==> src/rtl/alu_pkg.sv <==
// Shared definitions for the wide bit-serial ALU: opcode encoding, opcode
// classification helpers and flag indices.
package alu_pkg;

  typedef enum logic [2:0] {
    OP_ADD = 3'd0,
    OP_SUB = 3'd1,
    OP_ADC = 3'd2,
    OP_SBC = 3'd3,
    OP_AND = 3'd4,
    OP_OR  = 3'd5,
    OP_XOR = 3'd6,
    OP_MOV = 3'd7
  } alu_op_e;

  typedef enum logic [1:0] {
    FLAG_C = 2'd0,
    FLAG_V = 2'd1,
    FLAG_S = 2'd2,
    FLAG_Z = 2'd3
  } flag_idx_e;

  function automatic logic op_is_arith(input alu_op_e op);
    return (op == OP_ADD) || (op == OP_SUB) || (op == OP_ADC) || (op == OP_SBC);
  endfunction

  function automatic logic op_uses_carry(input alu_op_e op);
    return (op == OP_ADC) || (op == OP_SBC);
  endfunction

  function automatic logic op_is_sub(input alu_op_e op);
    return (op == OP_SUB) || (op == OP_SBC);
  endfunction

endpackage

==> src/rtl/serial_alu_slice.sv <==
// Combinational NSHIFT-bit ALU slice: adder/subtractor with carry-out and
// signed-overflow, plus bitwise ops and pass-through of arg2.
module serial_alu_slice
  import alu_pkg::*;
#(
  parameter int NSHIFT = 2
) (
  input  alu_op_e           op,
  input  logic [NSHIFT-1:0] a,
  input  logic [NSHIFT-1:0] b,
  input  logic              cin,
  output logic [NSHIFT-1:0] y,
  output logic              cout,
  output logic              ovf
);

  logic [NSHIFT-1:0] b_eff;
  logic [NSHIFT:0]   sum;

  // NOTE: combinational logic uses blocking '=' and assigns every output a
  // default first, so no path leaves a value held and no latch is inferred.
  always_comb begin
    b_eff = op_is_sub(op) ? ~b : b;
    sum   = {1'b0, a} + {1'b0, b_eff} + {{NSHIFT{1'b0}}, cin};
    y     = sum[NSHIFT-1:0];
    cout  = 1'b0;
    ovf   = 1'b0;
    if (op_is_arith(op)) begin
      cout = sum[NSHIFT];
      ovf  = (a[NSHIFT-1] == b_eff[NSHIFT-1]) && (sum[NSHIFT-1] != a[NSHIFT-1]);
    end else begin
      case (op)
        OP_AND:  y = a & b;
        OP_OR:   y = a | b;
        OP_XOR:  y = a ^ b;
        default: y = b;
      endcase
    end
  end

endmodule

==> src/rtl/serial_alu_wide.sv <==
// Bit-serial ALU: consumes one NSHIFT-bit chunk per enabled cycle, LSB first,
// over 1..MAX_REGS registers, with arg2 extension and end-of-op flag update.
module serial_alu_wide
  import alu_pkg::*;
#(
  parameter int NSHIFT   = 2,
  parameter int REG_BITS = 8,
  parameter int MAX_REGS = 4,
  parameter int LEN_BITS = $clog2(MAX_REGS),
  parameter int CNT_BITS = $clog2(MAX_REGS * REG_BITS / NSHIFT)
) (
  input  logic                clk,
  input  logic                reset,
  input  logic                start,
  input  logic [2:0]          op,
  input  logic [LEN_BITS-1:0] len,
  input  logic [LEN_BITS-1:0] arg2_len,
  input  logic                sext2,
  input  logic                update_flags,
  input  logic                step_en,
  input  logic [NSHIFT-1:0]   data_in1,
  input  logic [NSHIFT-1:0]   data_in2,
  output logic [NSHIFT-1:0]   data_out,
  output logic                out_valid,
  output logic                busy,
  output logic                done,
  output logic [CNT_BITS-1:0] counter,
  output logic                flag_c,
  output logic                flag_v,
  output logic                flag_s,
  output logic                flag_z
);

  localparam int CHUNKS = REG_BITS / NSHIFT;
  localparam int SW     = CNT_BITS + 1;

  typedef enum logic {S_IDLE, S_RUN} state_e;

  state_e              state_q, state_d;
  alu_op_e             op_q;
  logic [LEN_BITS-1:0] len_q, a2len_q;
  logic                sext_q, upd_q;
  logic [CNT_BITS-1:0] cnt_q;
  logic                carry_q, zero_q, sign_q;
  logic [3:0]          flags_q;

  logic [SW-1:0]       last_step, a2_steps, cnt_w;
  logic                first, is_last, ext_active, cin, cout, ovf, zero_next;
  logic [NSHIFT-1:0]   arg2_chunk;

  // Step bounds are compared one bit wider so MAX_REGS*CHUNKS itself fits.
  assign cnt_w      = {1'b0, cnt_q};
  assign last_step  = SW'((int'(len_q) + 1) * CHUNKS - 1);
  assign a2_steps   = SW'((int'(a2len_q) + 1) * CHUNKS);
  assign first      = (cnt_q == '0);
  assign is_last    = (cnt_w == last_step);
  assign ext_active = (cnt_w >= a2_steps);
  assign arg2_chunk = ext_active ? (sext_q ? {NSHIFT{sign_q}} : '0) : data_in2;

  assign busy      = (state_q == S_RUN);
  assign out_valid = busy && step_en;
  assign done      = out_valid && is_last;
  assign counter   = cnt_q;
  assign zero_next = (first ? 1'b1 : zero_q) && (data_out == '0);

  assign flag_c = flags_q[FLAG_C];
  assign flag_v = flags_q[FLAG_V];
  assign flag_s = flags_q[FLAG_S];
  assign flag_z = flags_q[FLAG_Z];

  always_comb begin
    cin = carry_q;
    if (first) begin
      case (op_q)
        OP_SUB:         cin = 1'b1;
        OP_ADC, OP_SBC: cin = flags_q[FLAG_C];
        default:        cin = 1'b0;
      endcase
    end
  end

  serial_alu_slice #(.NSHIFT(NSHIFT)) u_slice (
    .op   (op_q),
    .a    (data_in1),
    .b    (arg2_chunk),
    .cin  (cin),
    .y    (data_out),
    .cout (cout),
    .ovf  (ovf)
  );

  always_comb begin
    state_d = state_q;
    case (state_q)
      S_IDLE:  if (start) state_d = S_RUN;
      default: if (done)  state_d = S_IDLE;
    endcase
  end

  // NOTE: registered state uses non-blocking '<=' so every flop samples the
  // pre-edge values and ordering between statements cannot matter.
  always_ff @(posedge clk) begin
    if (reset) begin
      state_q <= S_IDLE;
      op_q    <= OP_ADD;
      len_q   <= '0;
      a2len_q <= '0;
      sext_q  <= 1'b0;
      upd_q   <= 1'b0;
      cnt_q   <= '0;
      carry_q <= 1'b0;
      zero_q  <= 1'b0;
      sign_q  <= 1'b0;
      flags_q <= '0;
    end else begin
      state_q <= state_d;
      if ((state_q == S_IDLE) && start) begin
        op_q    <= alu_op_e'(op);
        len_q   <= len;
        a2len_q <= (arg2_len > len) ? len : arg2_len;
        sext_q  <= sext2;
        upd_q   <= update_flags;
      end
      if (out_valid) begin
        cnt_q   <= is_last ? '0 : cnt_q + 1'b1;
        carry_q <= cout;
        zero_q  <= zero_next;
        // Remember the MSB of the last real arg2 chunk for sign extension.
        if (cnt_w == a2_steps - SW'(1)) sign_q <= data_in2[NSHIFT-1];
        if (is_last && upd_q) begin
          flags_q[FLAG_C] <= cout;
          flags_q[FLAG_V] <= ovf;
          flags_q[FLAG_S] <= data_out[NSHIFT-1];
          flags_q[FLAG_Z] <= zero_next;
        end
      end
    end
  end

endmodule

==> config.mk <==
export PLATFORM = ihp-sg13g2
export DESIGN_NAME = serial_alu_wide
export DESIGN_NICKNAME = d
export VERILOG_FILES = /design/src/rtl/alu_pkg.sv /design/src/rtl/serial_alu_slice.sv /design/src/rtl/serial_alu_wide.sv
export SDC_FILE = /design/constraint.sdc
export NUM_CORES = 1
export LEC_CHECK = 0
export BUFFER_PORTS_ARGS = -buffer_cell sg13g2_buf_1
export CAP_MARGIN = 10
export CORE_MARGIN = 35
export CORE_UTILIZATION = 45
export CTS_BUF_LIST = sg13g2_buf_8
export DETAILED_ROUTE_END_ITERATION = 8
export MAX_ROUTING_LAYER = Metal4
export PLACE_DENSITY = 0.66
export SYNTH_ARGS = -nofsm -noshare
export SYNTH_HDL_FRONTEND = slang
export SYNTH_SLANG_ARGS = --single-unit
==> constraint.sdc <==
create_clock -name clk -period 2.3 [get_ports clk]
set_input_delay 0.345 -clock clk [delete_from_list [all_inputs] [get_ports clk]]
set_output_delay 0.345 -clock clk [all_outputs]
set_load 0.02 [all_outputs]
==> run metrics, run 1 <==
antenna violations before repair=0; cts hold-fix bufs=0; number of different library cells in the post-synthesis netlist=35; die footprint=22400 um2; static power due to leakage=171 nW; most area-hungry cell type in the Yosys netlist=sg13g2_dfrbpq_1; number of max-cap violations=0; Achievable Freq=0.485 GHz; commonest register cell after synthesis=sg13g2_dfrbpq_1; Wirelength per Cell=21.6 um; Final Cycle Share=0.896; Req. time, crit path=1960 ps; average size of a mapped cell=13.7 um2; num tapcells=0; quantity of I/O buffers inserted on ports=29; insertion delay of the later-clocked pin in the worst-skew pair=140 ps; horizontal die dimension=150 um; Worst Hold Margin=285 ps; global route overflow=0; share of total power in the clock network=0.293; total number of placement rows=20; synthesized flop and latch total=21; wire length of the first global-routing pass=9.17 mm; Metal4 wire len=128 um; sw frac=0.193; Max H-tree Level=2; pins over their fanout limit=0; Tot GR Track Use=0.0494; final RePlAce weighted congestion=0.597; Switch Pwr=0.173 mW; P_int=0.722 mW; number of global-route vias before repair=1522; Arrival @ worst endpoint=1720 ps; pwr dens=269 nW/um2; synth top area cells=sg13g2_dfrbpq_1 36%, sg13g2_nand2_1 7.3%, sg13g2_a21oi_1 7.3%; chip height=150 um; Clock Skews=0.737 ps; # diodes=0; startpoint kind of the worst setup timing path=register; total clock buffers created by CTS=5; combinational share of power=0.128; number of vias per cell after detailed routing=5.63; critical path type=reg2out; nature of the critical path endpoint=output port; worst hold-check path type=reg2reg; share of post-route cells with drive strength above 1=0.0522; Vias=1510; post-synthesis cell area=2870 um2; Hold Fails Final Rpt=0; clock sink count=21; RSZ-0062 raised after global routing=false; CTS tree=done; initial core utilization=0.476; Yosys warnings=1; length of the first detailed-routing pass in iterations=4; Synth-to-Final Area Change=16.1%; number of nets at the end of the flow=284; Synth Instances=210; Tmin final=2060 ps; post-CTS resize count=0; largest vdd supply drop=0.00175 V; top cell type's share of synthesized area=0.359; Sequential Power Share=0.579; worst slew margin relative to its limit=0.871; total Metal3 wirelength after detailed routing=2.49 mm; largest net degree at the start of global routing=9; pins over their slew limit=0; total I/O pin count=30; pin slew with the least headroom to its limit=324 ps; Final TNS setup=0 ps; CTS clock-pin slew for the worst setup and hold paths=30 ps; result of the run=complete, no violations; total of endpoints with negative setup slack in the final report=0; DRT Metal2 WL=3.17 mm; final wirelength=5.78 mm; HPWL reported at the end of detailed placement=4.80 mm; fraction of the yosys area taken by sequential cells=0.359; clock tree root driver cell=sg13g2_buf_8; DRC viols=0; Core ar.=6020 um2; maximum fanout along the worst path=8; post-CTS repair timing setup buffer count=0; Clock Tree Buf Depth=2; DRC violation total after the first TritonRoute iteration=92; number of nets still failing antenna checks after routing=0
## metal layers
| metal | GRT usage | vias to the layer above | share of wire |
|---|---|---|---|
| Metal1 | - | 836 | - |
| Metal2 | 0.0933 | 647 | 0.55 |
| Metal3 | 0.0538 | 27 | 0.43 |
| Metal4 | 0 | 0 | 0.022 |
| Metal5 | - | - | 0 |
## power groups by stage
stage | sequential [mW] | combinational, mW | clock (mW)
global placement | 0.523 | 0.115 | 0
finish | 0.518 | 0.115 | 0.262
global route | 0.519 | 0.129 | 0.285
CTS | 0.518 | 0.115 | 0.271
floorplan | 0.521 | 0.0843 | 0
detailed placement | 0.523 | 0.115 | 0
## worst paths after layout
kind	start	endpoint	slack [ps]	cells after the start
min	flags_q[1]$_SDFFE_PP0P_	flags_q[1]$_SDFFE_PP0P_	290	2
min reg2reg	flags_q[1]$_SDFFE_PP0P_	flags_q[1]$_SDFFE_PP0P_	290	2
max	counter[2]$_SDFFE_PP0P_	data_out[1]	240	8
max reg2reg	counter[2]$_SDFFE_PP0P_	flags_q[3]$_SDFFE_PP0P_	510	8
## flip-flops by register name, indices dropped and copies added, names as in the netlist
register / cells
sext_q: 1
counter: 4
sign_q: 1
op_q: 3
carry_q: 1
len_q: 2
busy: 1
zero_q: 1
upd_q: 1
a2len_q: 2
flags_q: 4
## cell usage after synthesis, types with 3 or more instances
master	n
sg13g2_dfrbpq_1	21
sg13g2_nand2_1	29
sg13g2_inv_1	8
sg13g2_a21oi_1	23
sg13g2_nand3b_1	4
sg13g2_buf_2	3
sg13g2_buf_1	5
sg13g2_nand2b_1	6
sg13g2_or2_1	4
sg13g2_mux2_2	3
sg13g2_nor4_1	6
sg13g2_nor2b_1	8
sg13g2_nor3_1	11
sg13g2_xor2_1	8
sg13g2_mux2_1	4
sg13g2_o21ai_1	13
sg13g2_nand3_1	7
sg13g2_nor2_1	23
## cells by family (layout without fill, tap and decap cells)
group | Yosys count | count (layout) | synth area share
other | 1 | 21 | 0.00253
AND/OR/NAND/NOR | 112 | 112 | 0.354
buffers and inverters | 19 | 57 | 0.0557
multiplexers | 7 | 7 | 0.0462
AO/OA/AOI/OAI | 40 | 40 | 0.132
XOR/XNOR | 10 | 10 | 0.0506
flip-flops | 21 | 21 | 0.359
## layout by cell type, fill, tap and decap left out, drive strengths merged, types with 4 or more instances in the layout
master	synthesis	final
dfrbpq	21	21
a21oi	23	23
nor4	8	8
o21ai	13	13
nor2	23	23
xor2	8	8
mux2	7	7
nand3b	4	4
nor2b	8	8
buf	11	46
nand2b	6	6
or2	4	4
nand3	7	7
inv	8	11
nor3	11	11
tiehi	1	21
nand2	29	29
## worst max-delay path, cell delays in order, from the launching register on
cell	delay, ps
sg13g2_dfrbpq_1	280
sg13g2_nor2b_1	170
sg13g2_a21o_1	180
sg13g2_mux2_1	240
sg13g2_buf_1	170
sg13g2_a21oi_1	80
sg13g2_nor4_1	170
sg13g2_mux2_2	150
sg13g2_buf_1	130
## cell type report
cell class                      instances  area [um2]
Fill cell                             383        2700
Multi-Input combinational cell        169        1670
Sequential cell                        21        1030
Timing Repair Buffer                   41         298
Tie cell                               21         152
Clock buffer                            5         118
Inverter                                8        43.5
Clock inverter                          3        16.3
## stage by stage
step                      setup WS (ps)  power [mW]  utilization  instance area [um2]  instances
after floorplan                     594       0.606            -                 3010        230
after global placement              455       0.637        0.530                 3190        260
after detailed placement            399       0.637        0.530                 3190        260
after CTS                           235       0.904        0.552                 3330        268
after global routing               97.4       0.933        0.552                 3330        268
final                               240       0.895        0.552                 3330        268
Note: power is estimated with default switching activity, not from simulation.
==> inputs of run 2 (changes only) <==
--- a/config.mk
+++ b/config.mk
@@ -5,6 +5,7 @@
 export SDC_FILE = /design/constraint.sdc
 export NUM_CORES = 1
 export LEC_CHECK = 0
+export ABC_AREA = 1
 export BUFFER_PORTS_ARGS = -buffer_cell sg13g2_buf_1
 export CAP_MARGIN = 10
 export CORE_MARGIN = 35
@@ -12,7 +13,7 @@
 export CTS_BUF_LIST = sg13g2_buf_8
 export DETAILED_ROUTE_END_ITERATION = 8
 export MAX_ROUTING_LAYER = Metal4
-export PLACE_DENSITY = 0.66
+export PLACE_DENSITY = 0.68
 export SYNTH_ARGS = -nofsm -noshare
 export SYNTH_HDL_FRONTEND = slang
 export SYNTH_SLANG_ARGS = --single-unit
==> run 2 against run 1 <==
  * Count of clock-buffer cells in the layout unchanged
  * Design area down 17%
  * Die area down 11%
  * Sequential share of layout area up 6.1 points
  * Maximum frequency up 14%
  * Total power down 1.7%
  * Wire length down 16%
  * Synthesized cell count down 20%
  * Worst setup slack better by 250 ps
  * Register-to-register slack better by 340 ps
  * Clock power about the same
  * Critical endpoint unchanged
==> run metrics, run 2 <==
result of the run=complete, no violations; pins over their fanout limit=0 (unchanged); synthesized flop and latch total=21 (unchanged); largest net degree at the start of global routing=9 (unchanged); total I/O pin count=30 (unchanged); number of nets at the end of the flow=241 (-15%); wire length of the first global-routing pass=7.34 mm (-20%); Wirelength per Cell=21.5 um (-0.44%); insertion delay of the later-clocked pin in the worst-skew pair=140 ps (about the same); most common cell in the netlist=sg13g2_nand2_1; most repeated library cell on the critical path=sg13g2_nand3_1; number of max-cap violations=0 (unchanged); crit path max-delay cell type=sg13g2_dfrbpq_1; share of post-route cells with drive strength above 1=0.111 (+0.0589); commonest register cell after synthesis=sg13g2_dfrbpq_1; horizontal die dimension=141 um (-5.7%); Metal2 GRT Util=0.0879 (-0.00539); chip height=141 um (-5.7%); final wirelength=4.83 mm (-16%); Tot GR Track Use=0.0458 (-0.00364); commonest non-fill, non-tap cell in the layout=sg13g2_buf_1; Yosys warnings=1 (unchanged); number of different library cells in the post-synthesis netlist=23 (-34%); Arrival @ worst endpoint=1470 ps (-250 ps); busiest metal layer after global routing=Metal2; RSZ-0062 raised after global routing=false; # diodes=0 (unchanged); worst slew margin relative to its limit=0.864 (-0.00692); Final TNS setup=0 ps (unchanged); total number of placement rows=18 (-10%); Vias=1180 (-22%); CTS clock-pin slew for the worst setup and hold paths=30 ps (about the same); Synth-to-Final Area Change=21.4%; DRC viols=0 (unchanged); post-synthesis cell area=2290 um2 (-20%); static power due to leakage=139 nW (-19%); Reg-to-Reg Start=counter[3]$_SDFFE_PP0P_; commonest cells after routing, fill and taps aside=31 x sg13g2_buf_1, 26 x sg13g2_nand2_1, 22 x sg13g2_inv_1; length of the first detailed-routing pass in iterations=4 (unchanged); Max H-tree Level=2 (unchanged); global route overflow=0 (unchanged); multi-input combinational cell area=1110 um2 (-33%); number of vias per cell after detailed routing=5.24 (-6.9%); worst setup path start=counter[3]$_SDFFE_PP0P_; synth top area cells=sg13g2_dfrbpq_1 45%, sg13g2_a21oi_1 8.3%, sg13g2_nand2_1 8.2%; Req. time, crit path=1960 ps (about the same); clock tree root driver cell=sg13g2_buf_8; crit-path max cell delay=250 ps (-30 ps); num tapcells=0 (unchanged); worst hold-check path type=reg2reg; number of global-route vias before repair=1157 (-24%); Tmin final=1810 ps (-246 ps); Clock Tree Buf Depth=2 (unchanged); worst path cell trace=nand2b_2, nand3_1, nand3_1, nand3_1, a21oi_2, nand2_2, nand2_2, nor2_2, nor2b_2, inv_1, buf_1; post-CTS resize count=0 (unchanged); largest vdd supply drop=0.00411 V (+130%); quantity of I/O buffers inserted on ports=29 (unchanged); number of nets still failing antenna checks after routing=0 (unchanged); Final Power=0.881 mW (-1.7%); maximum fanout along the worst path=6 (-2); top cell type's share of synthesized area=0.450 (+0.0908); total clock buffers created by CTS=5 (unchanged); Clock Skews=1.41 ps (+0.669 ps); HPWL reported at the end of detailed placement=4.09 mm (-15%); startpoint kind of the worst setup timing path=register; min-delay src=sign_q$_SDFFE_PP0P_; Achievable Freq=0.551 GHz (+14%); Post-synth top cells=26 x sg13g2_nand2_1, 21 x sg13g2_a21oi_1, 21 x sg13g2_dfrbpq_1; fraction of the yosys area taken by sequential cells=0.450 (+0.0908); DRC violation total after the first TritonRoute iteration=65 (-29%); CTS tree=done; die footprint=20000 um2 (-11%); Hold Fails Final Rpt=0 (unchanged); Final Cycle Share=0.789 (-0.107); Core ar.=4830 um2 (-20%); nature of the critical path endpoint=output port; Metal4 usage in global routing=0 (unchanged); average size of a mapped cell=13.7 um2 (+0.36%); sequential cell area=1030 um2 (unchanged); pin slew with the least headroom to its limit=341 ps (+17.4 ps); antenna violations before repair=0 (unchanged); post-CTS repair timing setup buffer count=0 (unchanged); initial core utilization=0.473 (-0.00256); critical path type=reg2out; pins over their slew limit=0 (unchanged); Synth Instances=167 (-20%); final RePlAce weighted congestion=0.637 (+6.8%); cts hold-fix bufs=0 (unchanged); Metal3 routing resource usage after global routing=0.0487 (-0.00513); most area-hungry cell type in the Yosys netlist=sg13g2_dfrbpq_1; total of endpoints with negative setup slack in the final report=0 (unchanged); pwr dens=317 nW/um2 (+18%); clock sink count=21 (unchanged); filler cell count in the final layout=279 (-27%)
==> run 2: cell count changes in the layout (fill, tap and decap cells not counted), moves of 4 or more <==
cell,change
sg13g2_nor2b_1,-6
sg13g2_nor4_1,-5
sg13g2_inv_1,+11
sg13g2_mux2_1,-4
sg13g2_nand3b_1,-4
sg13g2_nand2b_1,-4
sg13g2_nor2_1,-10
sg13g2_o21ai_1,+7
sg13g2_buf_1,-10
sg13g2_nand2_2,+10
sg13g2_nor3_1,-6
sg13g2_xor2_1,-8
==> run 2: cell type report <==
type / count / area share
inverters: 22 / 0.0451
clock buffers: 5 / 0.0425
repair buffers: 31 / 0.0810
flip-flops and latches: 21 / 0.370
tie cells: 21 / 0.0549
clock inverters: 3 / 0.00588
multi-input cells: 122 / 0.400
==> run 2: worst max-delay path: cells and delay by family, from the launching register on <==
family / cells / cell delay, ps
and+or+nand+nor: 8 / 790
AOI/OAI and AO/OA: 1 / 140
buffers and inverters: 2 / 150
DFF: 1 / 250
==> run 2: kinds of logic (layout without fill, tap and decap cells) <==
group / Yosys count / count (layout) / share of synthesized area
flops: 21 / 21 / 0.450
simple gates: 73 / 73 / 0.274
buf+inv: 23 / 61 / 0.0611
other cells: 1 / 21 / 0.00317
compound gates: 45 / 45 / 0.187
xor+xnor: 4 / 4 / 0.0254
==> run 2: final timing paths <==
kind                         end  slack [ps]  depth (start not counted)
max                  data_out[1]         490                         11
min          sign_q$_SDFFE_PP0P_         310                          2
max reg2reg  zero_q$_SDFFE_PP0P_         850                         11
min reg2reg  sign_q$_SDFFE_PP0P_         310                          2
==> run 2: metrics by stage <==
step | area (um2) | utilization | std cells | hold slack [ps] | setup slack (ps)
after floorplan | 2430 | - | 187 | 265 | 770
after global placement | 2640 | 0.547 | 217 | 277 | 711
after detailed placement | 2640 | 0.547 | 217 | 302 | 643
after CTS | 2780 | 0.575 | 225 | 311 | 482
after global routing | 2780 | 0.575 | 225 | 331 | 368
final | 2780 | 0.575 | 225 | 310 | 486
==> run 2: report_power, final <==
part	internal [mW]	switching (mW)	total, mW
Sequential	0.512	0.00761	0.520
Combinational	0.0344	0.0671	0.102
Clock	0.164	0.0949	0.259
Total	0.711	0.170	0.881
==> run 2: routing by layer <==
metal / vias to the layer above / wire (um) / share of wire
Metal4: 0 / 60 / 0.012
Metal3: 22 / 1970 / 0.41
Metal1: 658 / - / -
Metal5: - / 0 / 0
Metal2: 500 / 2800 / 0.58
==> inputs of run 3 (changes only) <==
--- a/config.mk
+++ b/config.mk
@@ -5,7 +5,7 @@
 export SDC_FILE = /design/constraint.sdc
 export NUM_CORES = 1
 export LEC_CHECK = 0
-export ABC_AREA = 1
+export ABC_AREA = 0
 export BUFFER_PORTS_ARGS = -buffer_cell sg13g2_buf_1
 export CAP_MARGIN = 10
 export CORE_MARGIN = 35
@@ -13,7 +13,7 @@
 export CTS_BUF_LIST = sg13g2_buf_8
 export DETAILED_ROUTE_END_ITERATION = 8
 export MAX_ROUTING_LAYER = Metal4
-export PLACE_DENSITY = 0.68
+export PLACE_DENSITY = 0.69
 export SYNTH_ARGS = -nofsm -noshare
 export SYNTH_HDL_FRONTEND = slang
 export SYNTH_SLANG_ARGS = --single-unit
==> constraint.sdc (replaced) <==
create_clock -name clk -period 1.5 [get_ports clk]
set_input_delay 0.225 -clock clk [delete_from_list [all_inputs] [get_ports clk]]
set_output_delay 0.225 -clock clk [all_outputs]
set_load 0.02 [all_outputs]
==> run 3 against run 2 <==
  * The run now ends with setup timing unresolved
  * Clock power rose by 54%
  * Worst hold slack worse by 59 ps
  * Combinational power up 120%
  * Critical path depth decreased by 3
  * Sequential cell count is the same
==> run metrics, run 3 (same netlist as run 1, synthesis figures left out) <==
timing endpoint of the critical path=data_out[1]; Metal4 wire len=226 um (+280%); reg2reg setup slack=-110 ps (-960 ps); clock tree root driver cell=sg13g2_buf_8; horizontal die dimension=150 um (+6.0%); startpoint kind of the worst setup timing path=register; insertion delay of the later-clocked pin in the worst-skew pair=140 ps (about the same); share of post-route cells with drive strength above 1=0.129 (+0.0176); filler cell count in the final layout=344 (+23%); pins over their slew limit=0 (unchanged); pin slew with the least headroom to its limit=287 ps (-54.3 ps); number of nets at the end of the flow=319 (+32%); Clock Tree Buf Depth=2 (unchanged); num tapcells=0 (unchanged); commonest cells after routing, fill and taps aside=69 x sg13g2_buf_1, 28 x sg13g2_nand2_1, 21 x sg13g2_a21oi_1, 21 x sg13g2_tiehi, 20 x sg13g2_nor2_1; chip height=150 um (+6.0%); Final Cycle Share=1.09; setup slack at placement=-65.7 ps (-708 ps); initial core utilization=0.476 (+0.00256); length of the first detailed-routing pass in iterations=4 (unchanged); wire length of the first global-routing pass=10.1 mm (+38%); Reg-to-Reg Start=counter[3]$_SDFFE_PP0P_; static power due to leakage=160 nW (+16%); Achievable Freq=0.611 GHz; HPWL reported at the end of detailed placement=5.24 mm (+28%); Register-to-Register Path Depth=10 (-1); Max H-tree Level=2 (unchanged); pins over their fanout limit=0 (unchanged); largest vdd supply drop=0.00686 V (+67%); Final WS setup=-136 ps (-622 ps); final wirelength=6.47 mm (+34%); RSZ-0062 raised after global routing=true; clock sink count=21 (unchanged); total Metal3 wirelength after detailed routing=2.77 mm (+41%); total clock buffers created by CTS=5 (unchanged); largest net degree at the start of global routing=9 (unchanged); worst hold-check path type=in2reg; number of nets still failing antenna checks after routing=0 (unchanged); Vias=1674 (+42%); Req. time, crit path=1270 ps (-690 ps); number of vias per cell after detailed routing=5.52 (+5.3%); number of global-route vias before repair=1658 (+43%); final RePlAce weighted congestion=0.610 (-4.2%); Tmin final=1640 ps; total of endpoints with negative setup slack in the final report=5 (+5); antenna violations before repair=0 (unchanged); DRT Metal2 WL=3.48 mm (+24%); Wirelength per Cell=21.4 um (-0.53%); quantity of I/O buffers inserted on ports=29 (unchanged); # diodes=0 (unchanged); nature of the critical path endpoint=output port; DRC violation total after the first TritonRoute iteration=137 (+110%); Core ar.=6020 um2 (+25%); total number of placement rows=20 (+2); result of the run=finished, violations left; total I/O pin count=30 (unchanged); critical register-to-register path endpoint=flags_q[3]$_SDFFE_PP0P_; Clock Skews=2.78 ps (+1.37 ps); commonest non-fill, non-tap cell in the layout=sg13g2_buf_1; Arrival @ worst endpoint=1410 ps (-60 ps); critical path type=reg2out; global route overflow=0 (unchanged); Worst Hold Margin=251 ps (-58.8 ps); violations in the final reports=setup timing; Hold Fails Final Rpt=0 (unchanged); pwr dens=382 nW/um2 (+20%); die footprint=22400 um2 (+12%); worst slew margin relative to its limit=0.886 (+0.0217); CTS tree=done; Tot GR Track Use=0.0554 (+0.00962); worst setup path start=counter[3]$_SDFFE_PP0P_; CTS clock-pin slew for the worst setup and hold paths=30 ps (about the same); sequential cell area=1040 um2 (+0.71%); maximum fanout along the worst path=6 (unchanged); multi-input combinational cell area=1740 um2 (+57%); Synth-to-Final Area Change=29.4%; DRC viols=0 (unchanged); number of max-cap violations=0 (unchanged); cts hold-fix bufs=0 (unchanged)
-- run 3: how the worst min path moves through the flow --
stage / startpoint / endpoint / slack, ps / cells past startpoint
6_report: op[2] / op_q[2]$_SDFFE_PP0P_ / 250 / 3
5_1_grt: op[0] / op_q[0]$_SDFFE_PP0P_ / 240 / 3
4_1_cts: op[2] / op_q[2]$_SDFFE_PP0P_ / 240 / 3
3_5_place_dp: flags_q[1]$_SDFFE_PP0P_ / flags_q[1]$_SDFFE_PP0P_ / 280 / 2
3_3_place_gp: flags_q[1]$_SDFFE_PP0P_ / flags_q[1]$_SDFFE_PP0P_ / 280 / 2
2_1_floorplan: upd_q$_SDFFE_PP0P_ / upd_q$_SDFFE_PP0P_ / 280 / 2
-- run 3: through the flow --
stage	instance area, um2	setup TNS [ps]	util	instances	power, mW
finish	3710	-517	0.616	303	1.42
global route	3710	-998	0.616	303	1.48
CTS	3620	-362	0.601	300	1.41
detailed placement	3410	-161	0.567	287	0.995
global placement	3410	-16.2	0.567	287	0.992
floorplan	3030	-162	-	230	0.930
-- run 3: area by class of cell --
cell class                      instances  area share
Clock inverter                          3     0.00440
Sequential cell                        21       0.279
Multi-Input combinational cell        169       0.470
Tie cell                               21      0.0411
Timing Repair Buffer                   76       0.161
Inverter                                8      0.0117
Clock buffer                            5      0.0318
-- run 3: where the power goes --
| group | total [mW] | internal (mW) | switching [mW] |
|---|---|---|---|
| combinational | 0.224 | 0.102 | 0.122 |
| sequential | 0.793 | 0.784 | 0.00946 |
| clock | 0.398 | 0.252 | 0.146 |
| total | 1.42 | 1.14 | 0.278 |
-- run 3: metal layers --
| metal | global-route usage | share of wire |
|---|---|---|
| Metal2 | 0.104 | 0.54 |
| Metal3 | 0.0611 | 0.43 |
| Metal5 | - | 0 |
| Metal4 | 0 | 0.035 |
-- run 3: critical path, stage by stage (launching register included) --
cell	delay, ps
sg13g2_dfrbpq_2	200
sg13g2_nor4_2	170
sg13g2_and3_2	170
sg13g2_buf_1	80
sg13g2_or3_2	110
sg13g2_nor2_1	50
sg13g2_nor4_2	170
sg13g2_mux2_2	230
sg13g2_buf_8	90
-- run 3: timing repair --
item	CTS	global route
pin swaps	7	13
gates resized for setup	7	12
endpoints found under the setup margin	5	8
setup buffers	5	3
hold endpoints to repair	0	0
